`config.mk`:
```
export PLATFORM = ihp-sg13g2
export DESIGN_NAME = tx_lin_interp
export DESIGN_NICKNAME = d
export VERILOG_FILES = /design/src/rtl/tx_pkg.sv /design/src/rtl/tx_lin_interp_lane.sv /design/src/rtl/tx_lin_interp.sv
export SDC_FILE = /design/constraint.sdc
export NUM_CORES = 1
export LEC_CHECK = 0
export BUFFER_PORTS_ARGS = -buffer_cell sg13g2_buf_2
export CORE_MARGIN = 35
export CORE_UTILIZATION = 50
export CTS_CLUSTER_DIAMETER = 30
export DETAILED_ROUTE_END_ITERATION = 10
export PLACE_DENSITY = 0.67
export SLEW_MARGIN = 20
export SYNTH_ARGS = -nofsm -noshare
export SYNTH_HDL_FRONTEND = slang
export SYNTH_SLANG_ARGS = --single-unit
export TNS_END_PERCENT = 5
```
`constraint.sdc`:
```
create_clock -name clk -period 7.8 [get_ports clk]
set_input_delay 2.34 -clock clk [delete_from_list [all_inputs] [get_ports clk]]
set_output_delay 2.34 -clock clk [all_outputs]
set_load 0.1 [all_outputs]
```
`src/rtl/tx_pkg.sv`:
```
// Shared definitions for the TX interpolation stage.
//   IQ_W     : default width of each I / Q component
//   state_e  : interpolator FSM states
//   pack_iq / iq_i / iq_q : helpers to build and split an {I,Q} word
package tx_pkg;

  localparam int IQ_W = 12;

  typedef enum logic [1:0] {
    IDLE = 2'd0,
    RUN  = 2'd1,
    TAIL = 2'd2
  } state_e;

  function automatic logic [2*IQ_W-1:0] pack_iq(input logic signed [IQ_W-1:0] i,
                                                input logic signed [IQ_W-1:0] q);
    return {i, q};
  endfunction

  function automatic logic signed [IQ_W-1:0] iq_i(input logic [2*IQ_W-1:0] d);
    return $signed(d[2*IQ_W-1:IQ_W]);
  endfunction

  function automatic logic signed [IQ_W-1:0] iq_q(input logic [2*IQ_W-1:0] d);
    return $signed(d[IQ_W-1:0]);
  endfunction

endpackage

```
`src/rtl/tx_lin_interp_lane.sv`:
```
// One component (I or Q) of the linear interpolator, purely combinational.
//   prev, cur : segment start / end values (signed DATA_W)
//   k         : sample index within the segment
//   s         : prev + floor((cur - prev) * k / 2^LOG2_L)
// The result always lies between prev and cur, so it is truncated back to
// DATA_W bits without saturation.
module lin_interp_lane #(
  parameter int DATA_W = 12,
  parameter int LOG2_L = 3
) (
  input  logic signed [DATA_W-1:0] prev,
  input  logic signed [DATA_W-1:0] cur,
  input  logic        [LOG2_L-1:0] k,
  output logic signed [DATA_W-1:0] s
);

  // Common working width: DATA_W+1 for the difference, plus LOG2_L for k.
  localparam int PW = DATA_W + LOG2_L + 1;

  logic signed [PW-1:0] prev_x, cur_x, k_x, prod, sum;

  always_comb begin
    prev_x = PW'(prev);
    cur_x  = PW'(cur);
    k_x    = $signed(PW'(k));          // k is unsigned: zero-extend
    prod   = (cur_x - prev_x) * k_x;   // exact, |prod| < 2^(DATA_W+LOG2_L)
    sum    = prev_x + (prod >>> LOG2_L); // arithmetic shift: floor
    s      = sum[DATA_W-1:0];
  end

endmodule

```
`src/rtl/tx_lin_interp.sv`:
```
// TX linear-interpolation upsampler (L = 2^LOG2_L) with ramp-down tail.
//   clk, rst_n           : clock, async active-low reset
//   in_valid/in_ready    : AXIS input handshake, in_data = {I, Q}
//   out_valid/out_ready  : AXIS output handshake, out_data = {I, Q}
//   underrun             : one-cycle pulse when the ramp-to-zero tail starts
// Each accepted symbol ends the segment that is currently being emitted, so
// symbol X appears as k=0 of the segment after it; bursts start and end at 0.
module tx_lin_interp
  import tx_pkg::*;
#(
  parameter int DATA_W = IQ_W,
  parameter int LOG2_L = 3
) (
  input  logic                clk,
  input  logic                rst_n,
  input  logic                in_valid,
  input  logic [2*DATA_W-1:0] in_data,
  output logic                in_ready,
  output logic                out_valid,
  output logic [2*DATA_W-1:0] out_data,
  input  logic                out_ready,
  output logic                underrun
);

  localparam int               W2     = 2 * DATA_W;
  localparam logic [LOG2_L-1:0] K_LAST = '1;

  state_e            state_q, state_d;
  logic [W2-1:0]     prev_q, prev_d, cur_q, cur_d;
  logic [W2-1:0]     out_data_q, out_data_d, samp;
  logic [LOG2_L-1:0] k_q, k_d;
  logic              out_valid_q, out_valid_d, underrun_q, underrun_d;
  logic              xfer, k_last, load;

  always_comb begin
    xfer       = out_valid_q && out_ready;
    k_last     = (k_q == K_LAST);
    in_ready   = (state_q == IDLE) || (state_q == RUN && k_last && out_ready);
    state_d    = state_q;
    prev_d     = prev_q;
    cur_d      = cur_q;
    k_d        = k_q;
    underrun_d = 1'b0;
    load       = 1'b0;
    case (state_q)
      IDLE: begin
        // prev is 0 here (reset or end of tail), so the burst ramps up from 0
        if (in_valid) begin
          cur_d   = in_data;
          k_d     = '0;
          state_d = RUN;
          load    = 1'b1;
        end
      end
      RUN: begin
        if (xfer) begin
          load = 1'b1;
          if (!k_last) begin
            k_d = k_q + 1'b1;
          end else begin
            prev_d = cur_q;
            k_d    = '0;
            if (in_valid) begin
              cur_d = in_data;
            end else begin
              cur_d      = '0;
              state_d    = TAIL;
              underrun_d = 1'b1;
            end
          end
        end
      end
      TAIL: begin
        if (xfer) begin
          load = 1'b1;
          if (!k_last) begin
            k_d = k_q + 1'b1;
          end else begin
            prev_d  = '0;
            k_d     = '0;
            state_d = IDLE;
          end
        end
      end
      default: state_d = IDLE;
    endcase
    out_valid_d = (state_d != IDLE);
  end

  // Sample for the next (prev, cur, k); one lane per component.
  for (genvar g = 0; g < 2; g++) begin : g_lane
    lin_interp_lane #(.DATA_W(DATA_W), .LOG2_L(LOG2_L)) u_lane (
      .prev (prev_d[g*DATA_W +: DATA_W]),
      .cur  (cur_d [g*DATA_W +: DATA_W]),
      .k    (k_d),
      .s    (samp  [g*DATA_W +: DATA_W])
    );
  end

  // Hold under backpressure; reload on transfer or segment start.
  assign out_data_d = load ? samp : out_data_q;

  always_ff @(posedge clk or negedge rst_n) begin
    if (!rst_n) begin
      state_q     <= IDLE;
      prev_q      <= '0;
      cur_q       <= '0;
      k_q         <= '0;
      out_data_q  <= '0;
      out_valid_q <= 1'b0;
      underrun_q  <= 1'b0;
    end else begin
      state_q     <= state_d;
      prev_q      <= prev_d;
      cur_q       <= cur_d;
      k_q         <= k_d;
      out_data_q  <= out_data_d;
      out_valid_q <= out_valid_d;
      underrun_q  <= underrun_d;
    end
  end

  assign out_valid = out_valid_q;
  assign out_data  = out_data_q;
  assign underrun  = underrun_q;

endmodule

```
# == After elaboration in Yosys (flattened, before gate mapping) ==
# Cells that the tools add are included.
# totals
ff_bits,79
input_bits,28
output_inout_bits,27
elab_cells,52
# op_classes
add_sub_neg,5
n_mul,2
n_eq_ne,3
muxes,28
reduce_logical,7
# op_table
operator,count
$mux W24,8
$pmux W24 S2,2
$mul A16 B4 Y15,2
$sub A12 B12 Y13,2
$add A12 B12 Y12,2
$mux W2,6
$mux W3,3
$mux W1,6
$pmux W2 S3,1
$pmux W3 S2,1
$add A3 B1 Y3 const B,1
$eq A3 B3 Y1 const B,1
$logic_and A1 B1 Y1,3
$eq A2 B1 Y1 const B,1
$eq A2 B2 Y1 const B,1
$logic_not A2 Y1,1
$pmux W1 S2,1
$reduce_bool A2 Y1,1
$reduce_or A2 Y1,1
$logic_or A1 B1 Y1,1

# == Longest topological paths before layout ==
# Gate-level depths: netlist of run 1.
# depth
word_depth,7
ltp_mapped,35
mapped_depth_nobuf,25

# == Hierarchy ==
# A second synthesis of run 1 with hierarchy kept.
# unflattened
cells_unflattened,1338
hier_area_um2,16611.3
# by_module_without_submodules
module,instances,cells_each,area_each_um2,seq_area_each_um2
lin_interp_lane,2,502,5125.0,0.0
tx_lin_interp,1,334,6361.3,3870.1

# == Worst setup path before layout of run 1 ==
# No wires, ideal clock.
# synth_timing
path_kind,input port to flip-flop
startpoint,input port out_ready
endpoint,"register out_data_q[11], in the netlist out_data[11]"
setup_ns,0.124
arrival_time_ns,5.859
t_required_ns,7.676
slack_ns,1.817
path_stages,31
n_path_buf,8
path_cell_list,buf_4 -> and2_1 -> buf_8 -> buf_8 -> nand4_1 -> a21o_1 -> buf_2 -> a221oi_1 -> or3_1 -> buf_4 -> nand3_1 -> a221oi_1 -> buf_2 -> mux2_1 -> nand3_1 -> buf_2 -> mux2_1 -> a221oi_1 -> or2_1 -> xnor2_1 -> and3_1 -> buf_2 -> or4_1 -> a221oi_1 -> nor4_2 -> a221oi_1 -> or3_1 -> a21o_1 -> o21ai_1 -> xnor2_1 -> mux2_1
# synth_via
elab_chain_len,6
elab_cells_between_ends,13
classes_between,add/sub (2); mul (1); mux (9); reduce/logical (1)
# synth_rtl
element,line,source
start: declaration,tx_lin_interp.sv:21,"input logic out_ready,"
$logic_and A1 B1 Y1 (*),tx_lin_interp.sv:36,xfer = out_valid_q && out_ready;
$mux W24 (on tied branches),"tx_lin_interp.sv:56, tx_lin_interp.sv:74",
$pmux W24 S2,tx_lin_interp.sv:45,case (state_q)
$sub A12 B12 Y13,tx_lin_interp_lane.sv:26,prod = (cur_x - prev_x) * k_x;
$mul A16 B4 Y15,tx_lin_interp_lane.sv:26,
$add A12 B12 Y12,tx_lin_interp_lane.sv:27,sum = prev_x + (prod >>> LOG2_L);
end signal: assignment,tx_lin_interp.sv:117,out_data_q <= out_data_d;
end: declaration,tx_lin_interp.sv:30,"logic [W2-1:0] out_data_q, out_data_d, samp;"
# Every way passes the cells marked *; elsewhere a longest branch is shown, timed or not.
# A chain may end at the register's enable or synchronous reset.

# == Final worst setup path of run 1 ==
# Same ends and word-level chain as after synthesis.

==> results.tsv, run 1 <==
stage	metric	value	unit
global_routing	vias in the first global route	10352	
drt	drc violations	0	
floorplanning	Tap Cells	0	
timing	Fin. Hold Viols	0	
clocking	Clock Tree Buf Depth	2	
cells_and_area	ANT cells	0	
drt	Routed WL	41.6	mm
floorplanning	die height	264	um
worst_setup_path	startpoint types	input port	
clocking	Post CTS Setup Buffer Count	0	
synthesis	flops & latches, synth	79	
floorplanning	Initial Utilization	51.6	%
clocking	hold_buf cts	0	
drt	drt initial violations	650	
worst_setup_path	R2R Path Start	state_q[1]	
floorplanning	Die W	264	um
place	gpl congestion	0.496	
hold_path	hold path cells	2	
worst_setup_path	R2R Path End	out_data[11]	
hold_path	Hold Crit Start	out_data[3]	
cells_and_area	post-layout util	51.7	%
cells_and_area	number of nets in the layout	1561	
synthesis	ys flop type	dfrbpq_1	
timing	# setup viols final	0	
synthesis	Yosys warning total	1	
status	status	finished, violations left	
clocking	CTS tree	done	
status	failing checks	max-fanout violations	
hold_path	HP Class	reg -> reg	
drt	via count	10779	
floorplanning	core area	36700	um2
hold_path	Worst Hold Path EP	out_data[3]	
floorplanning	Die ar.	69900	um2
worst_setup_path	Reg2Reg Setup Slack	2740	ps
synthesis	Cell variety after synth	42	
timing	final-report max-slew violation count	0	
global_routing	largest net degree at the start of global routing	17	
timing	worst slew pin tran	518	ps
worst_setup_path	CP Capture Type	register	
place	post-DP HPWL	33.5	mm
global_routing	initial antenna violation count	0	
drt	Vias/cell	7.04	
run	max_cap viols	0	
cells_and_area	register area	3870	um2
timing	Clock Skews	6.72	ps
synthesis	Synthesized Nets	1574	
worst_setup_path	Crit Path Class	in -> reg	
cells_and_area	Area growth syn-to-layout	0.182	%
cells_and_area	fillcell total	2256	
timing	setup tns final	0	ps
worst_setup_path	Critical Path AT	7070	ps
timing	RSZ-0062 raised after global routing	no	
clocking	Skew-Pair Late Insertion Delay	300	ps
clocking	post-cts sizing count	0	
floorplanning	I/O pins	55	
clocking	clock root buffer master	buf_8	
worst_setup_path	critical path fanouts, max	8	
worst_setup_path	R2R cell count	26	
timing	max-fanout violation count	1	
cells_and_area	Multi-input gate area	12700	um2
drt	wire per inst	27.2	um
global_routing	first-pass GRT wire length	65.3	mm
synthesis	Avg Cell Area, Syn	12.2	um2
timing	Final Cycle Share	88.2	%
timing	Min Hold Slack	285	ps
clocking	Clk pin slew, worst setup/hold paths	30	ps
floorplanning	row count	50	
global_routing	GRT Util Overall	7.68	%
synthesis	cells after synthesis	1546	
synthesis	Seq/Total Area, Yosys	20.5	%
clocking	Clock Sinks	79	
timing	Worst slew margin	79.4	%
timing	fmax	0.145	GHz
cells_and_area	share of cells above drive strength 1	7.18	%
place	Port-buffer cells	54	
clocking	CTS H-Tree Depth	4	
global_routing	GRT overflow	0	
drt	Initial DRT Pass Iterations	5	
worst_setup_path	Worst EP required	7990	ps
clocking	number of buffers created by CTS	17	
synthesis	Mapped Area	18900	um2
drt	Final ANT Viol Nets	0	
timing	post-route minimum period	6880	ps
-- cell usage after synthesis (2+ instances only) --
cell	instances	area (um2)
buf_8	16	377
dfrbpq_1	79	3870
inv_1	59	321
xor2_1	22	319
xnor2_1	92	1340
nor2_1	100	726
and4_1	9	131
nor3_2	4	65.3
or4_1	10	145
buf_2	50	454
nor2_2	3	32.7
a221oi_1	63	914
a22oi_1	61	662
and2_1	50	454
nand3_1	54	490
a21oi_2	8	116
and3_2	2	25.4
nor4_2	10	218
a21oi_1	86	780
or3_1	28	356
nor3_1	44	399
nand4_1	50	544
a21o_1	37	470
inv_2	3	21.8
buf_1	94	682
nand2_1	187	1360
and3_1	17	216
nand2b_1	35	318
nand3b_1	13	165
nor2b_1	29	263
nor4_1	16	174
o21ai_1	111	1010
nand2_2	4	43.5
buf_4	27	392
mux2_1	37	671
or2_1	30	272
-- worst max path at each step --
stage | startpoint | to | slack, ps | cells after the start
2_1_floorplan | out_ready | out_data[11] | 1820 | 31
6_report | out_ready | out_data[11] | 920 | 26
3_5_place_dp | out_ready | out_data[23] | 670 | 26
3_3_place_gp | out_ready | out_data[11] | 760 | 27
4_1_cts | out_ready | out_data[23] | 970 | 26
5_1_grt | out_ready | out_data[23] | 390 | 26
-- metrics by stage --
stage          instance area, um2  cells  worst slack [ps]
2_1_floorplan               18900   1546              1820
3_5_place_dp                18200   1514               670
6_report                    18900   1532               922
4_1_cts                     18900   1532               971
5_1_grt                     18900   1532               393
3_3_place_gp                18200   1514               762
-- kinds of logic after synthesis --
kind of cell           synth area share, %
buffers and inverters                 12.2
XOR/XNOR                              8.76
flip-flops                            20.5
AND/OR/NAND/NOR                       34.0
multiplexers                          3.55
AO/OA/AOI/OAI                         21.0
-- flip-flops by register name, summed over array words and instances (netlist names) --
| signal | flops |
|---|---|
| state_q | 2 |
| prev_q | 24 |
| out_data | 24 |
| out_valid | 1 |
| k_q | 3 |
| underrun | 1 |
| cur_q | 24 |
-- routing by layer --
layer   GRT usage (%)  up-vias  wire, um
Metal5              0        -         0
Metal4          0.178        2      2220
Metal3           12.8      371     19300
Metal2           18.3     4999     20100
Metal1              -     5407         -
-- critical path, stage by stage --
cell and delay (ps):
buf_2 80, and2_1 120, buf_1 140, buf_1 150, nand4_1 70, nand4_1 310, a21oi_1 410, or3_1 200
nand3_1 270, a221oi_1 440, mux2_1 210, nand3_1 260, mux2_1 210, a221oi_1 100, o21ai_1 180, nand4_1 210
a22oi_1 150, or4_1 120, a221oi_1 90, nor4_2 260, a221oi_1 90, or3_1 210, a21o_1 140, o21ai_1 110
xnor2_1 120, mux2_1 110
-- cell usage in the layout, fill, tap and decap left out, types with 44 or more instances in the layout --
master / netlist / final
xnor2_1: 92 / 92
dfrbpq_1: 79 / 79
nand3_1: 54 / 54
o21ai_1: 111 / 111
buf_1: 94 / 102
inv_1: 59 / 60
nand2_1: 187 / 187
a21oi_1: 86 / 86
a22oi_1: 61 / 61
a221oi_1: 63 / 63
nand4_1: 50 / 50
nor2_1: 100 / 100
nor3_1: 44 / 44
and2_1: 50 / 50
buf_2: 50 / 54
-- cell type report --
| cell class | count | share of cell area (%) |
|---|---|---|
| Clock buffer | 17 | 3.96 |
| Clock inverter | 1 | 0.0288 |
| Inverter | 63 | 1.87 |
| Multi-Input combinational cell | 1216 | 67.2 |
| Sequential cell | 79 | 20.4 |
| Timing Repair Buffer | 156 | 6.50 |
Power of run 1 is left out: the tool's default activity adds up to more than one toggle a clock period on the data nets, which glitch-free logic cannot reach.
==> inputs of run 2 (changes only) <==
--- a/config.mk
+++ b/config.mk
@@ -10,7 +10,8 @@
 export CORE_UTILIZATION = 50
 export CTS_CLUSTER_DIAMETER = 30
 export DETAILED_ROUTE_END_ITERATION = 10
-export PLACE_DENSITY = 0.67
+export GPL_ROUTABILITY_DRIVEN = 0
+export PLACE_DENSITY = 0.7
 export SLEW_MARGIN = 20
 export SYNTH_ARGS = -nofsm -noshare
 export SYNTH_HDL_FRONTEND = slang
==> constraint.sdc (replaced) <==
create_clock -name clk -period 5.6 [get_ports clk]
set_input_delay 0.28 -clock clk [delete_from_list [all_inputs] [get_ports clk]]
set_output_delay 0.28 -clock clk [all_outputs]
set_load 0.1 [all_outputs]
==> run 2 against run 1 <==
  * Design area is 0.35% higher
  * Critical path depth is 2 lower
  * Die area stayed put
  * Register-to-register slack worse by 2200 ps
  * The flow still finishes with violations (max-fanout violations)
  * Sequential share of layout area is 0.072 points lower
  * Clock skew hardly changed
  * Wire length is 1.8% higher
  * Utilization is 0.18 points higher
  * Non-clock buffer count is 8 higher
  * Clock-buffer cell count stayed put
  * First-iteration DRC count stayed put
  * Critical endpoint is now out_data[23]
==> results.tsv, run 2 (same netlist as run 1, synthesis figures left out) <==
stage	metric	value	unit	change
status	status	finished, violations left		unchanged
status	failing checks	max-fanout violations		unchanged
worst_setup_path	startpoint types	register		was input port
clocking	CTS H-Tree Depth	4		unchanged
floorplanning	Initial Utilization	51.6	%	unchanged
run	max_cap viols	0		unchanged
global_routing	initial antenna violation count	0		unchanged
cells_and_area	number of nets in the layout	1569		was 1561
worst_setup_path	Worst EP required	5790	ps	was 7990 ps
timing	Final Cycle Share	91.1	%	
cells_and_area	Multi-input gate area	12700	um2	unchanged
clocking	Clock Tree Buf Depth	2		unchanged
timing	fmax	0.196	GHz	
timing	max-fanout violation count	1		unchanged
drt	wire per inst	27.5	um	was 27.2 um
cells_and_area	most common cell after layout, fill and taps aside	nand2_1		unchanged
drt	Vias/cell	7.04		about the same
cells_and_area	post-layout util	51.8	%	was 51.7%
clocking	Clock Sinks	79		unchanged
floorplanning	die height	264	um	unchanged
place	Port-buffer cells	54		unchanged
timing	final-report max-slew violation count	0		unchanged
timing	Clock Skews	6.41	ps	was 6.72 ps
drt	via count	10844		was 10779
timing	setup tns final	0	ps	unchanged
floorplanning	Die ar.	69900	um2	unchanged
global_routing	GRT Util Overall	7.87	%	was 7.68%
worst_setup_path	CP Capture Type	register		unchanged
drt	Initial DRT Pass Iterations	5		unchanged
hold_path	HP Class	in -> reg		was reg -> reg
worst_setup_path	critical path fanouts, max	8		unchanged
floorplanning	core area	36700	um2	unchanged
clocking	Skew-Pair Late Insertion Delay	300	ps	about the same
global_routing	vias in the first global route	10462		was 10352
cells_and_area	Area growth syn-to-layout	0.538	%	was 0.182%
global_routing	GRT overflow	0		unchanged
worst_setup_path	Crit Path Class	reg -> reg		was in -> reg
clocking	CTS tree	done		unchanged
cells_and_area	register area	3870	um2	unchanged
floorplanning	Tap Cells	0		unchanged
cells_and_area	most frequent cells in the layout	187 x nand2_1, 111 x o21ai_1, 108 x buf_1		was 187 x nand2_1, 111 x o21ai_1, 102 x buf_1
timing	# setup viols final	0		unchanged
global_routing	largest net degree at the start of global routing	17		unchanged
drt	Final ANT Viol Nets	0		unchanged
clocking	post-cts sizing count	0		unchanged
floorplanning	Die W	264	um	unchanged
drt	drt initial violations	650		unchanged
worst_setup_path	Critical Path AT	5290	ps	was 7070 ps
floorplanning	I/O pins	55		unchanged
timing	post-route minimum period	5100	ps	
timing	Worst slew margin	81.1	%	was 79.4%
clocking	number of buffers created by CTS	17		unchanged
clocking	clock root buffer master	buf_8		unchanged
timing	RSZ-0062 raised after global routing	no		unchanged
timing	Fin. Hold Viols	0		unchanged
place	post-DP HPWL	34.1	mm	was 33.5 mm
drt	drc violations	0		unchanged
timing	worst slew pin tran	474	ps	was 518 ps
cells_and_area	share of cells above drive strength 1	7.27	%	was 7.18%
floorplanning	row count	50		unchanged
global_routing	first-pass GRT wire length	66.5	mm	was 65.3 mm
cells_and_area	ANT cells	0		unchanged
cells_and_area	fillcell total	2254		was 2256
drt	Routed WL	42.4	mm	was 41.6 mm
clocking	Clk pin slew, worst setup/hold paths	30	ps	about the same
## run 2: repair_timing
action | in CTS | in global routing
setup endpoints to repair | 0 | 4
hold endpoints to repair | 0 | 0
hold buffers | 0 | 0
setup buffers | 0 | 5
## run 2: critical path, stage by stage (launching register included)
cell and delay, ps:
dfrbpq_1 230, and2_1 170, buf_1 180, buf_1 230
a21oi_2 180, or3_1 340, a221oi_1 460, or2_1 290
xnor2_1 150, a221oi_1 210, a221oi_1 140, o21ai_1 330
a21oi_1 130, o21ai_1 250, o21ai_1 180, a22oi_1 230
a221oi_1 190, a21oi_2 140, a221oi_1 80, nor4_2 260
o21ai_1 160, nand4_1 80, nand4_1 140, xnor2_1 120
mux2_1 120
## run 2: path summary, 6_finish.rpt
path                             start            to  slack [ps]  depth (start not counted)
max                          out_valid  out_data[23]         500                         24
min                           in_valid      underrun         180                          2
max reg2reg                  out_valid  out_data[23]         500                         24
min reg2reg                out_data[1]   out_data[1]         280                          2
max in group asynchronous        rst_n  out_data[15]        4130                          6
min in group asynchronous        rst_n      cur_q[3]         270                          1
## run 2: final cells by class
type	instances	area share (%)
multi-input combinational	1216	67.0
sequential	79	20.4
timing repair buffer	164	6.83
clock buffer	17	3.94
clock inverter	1	0.0287
inverter	63	1.86
## run 2: per-stage QoR
| step | cell area [um2] | hold WS [ps] | cells | setup slack (ps) |
|---|---|---|---|---|
| after CTS | 19000 | 146 | 1535 | 409 |
| after global routing | 19000 | 154 | 1540 | 64.8 |
| after global placement | 18200 | 271 | 1517 | 573 |
| final | 19000 | 176 | 1540 | 498 |
| after detailed placement | 18200 | 277 | 1517 | 422 |
| after floorplan | 18900 | 323 | 1546 | 1370 |
## run 2: layer usage
| metal | routed length [um] | vias to the layer above | global-route usage (%) |
|---|---|---|---|
| Metal5 | 17 | - | 0 |
| Metal2 | 21100 | 5034 | 18.9 |
| Metal4 | 1980 | 6 | 0.110 |
| Metal1 | - | 5444 | - |
| Metal3 | 19300 | 360 | 13.0 |
Power of run 2 is left out for the same reason.
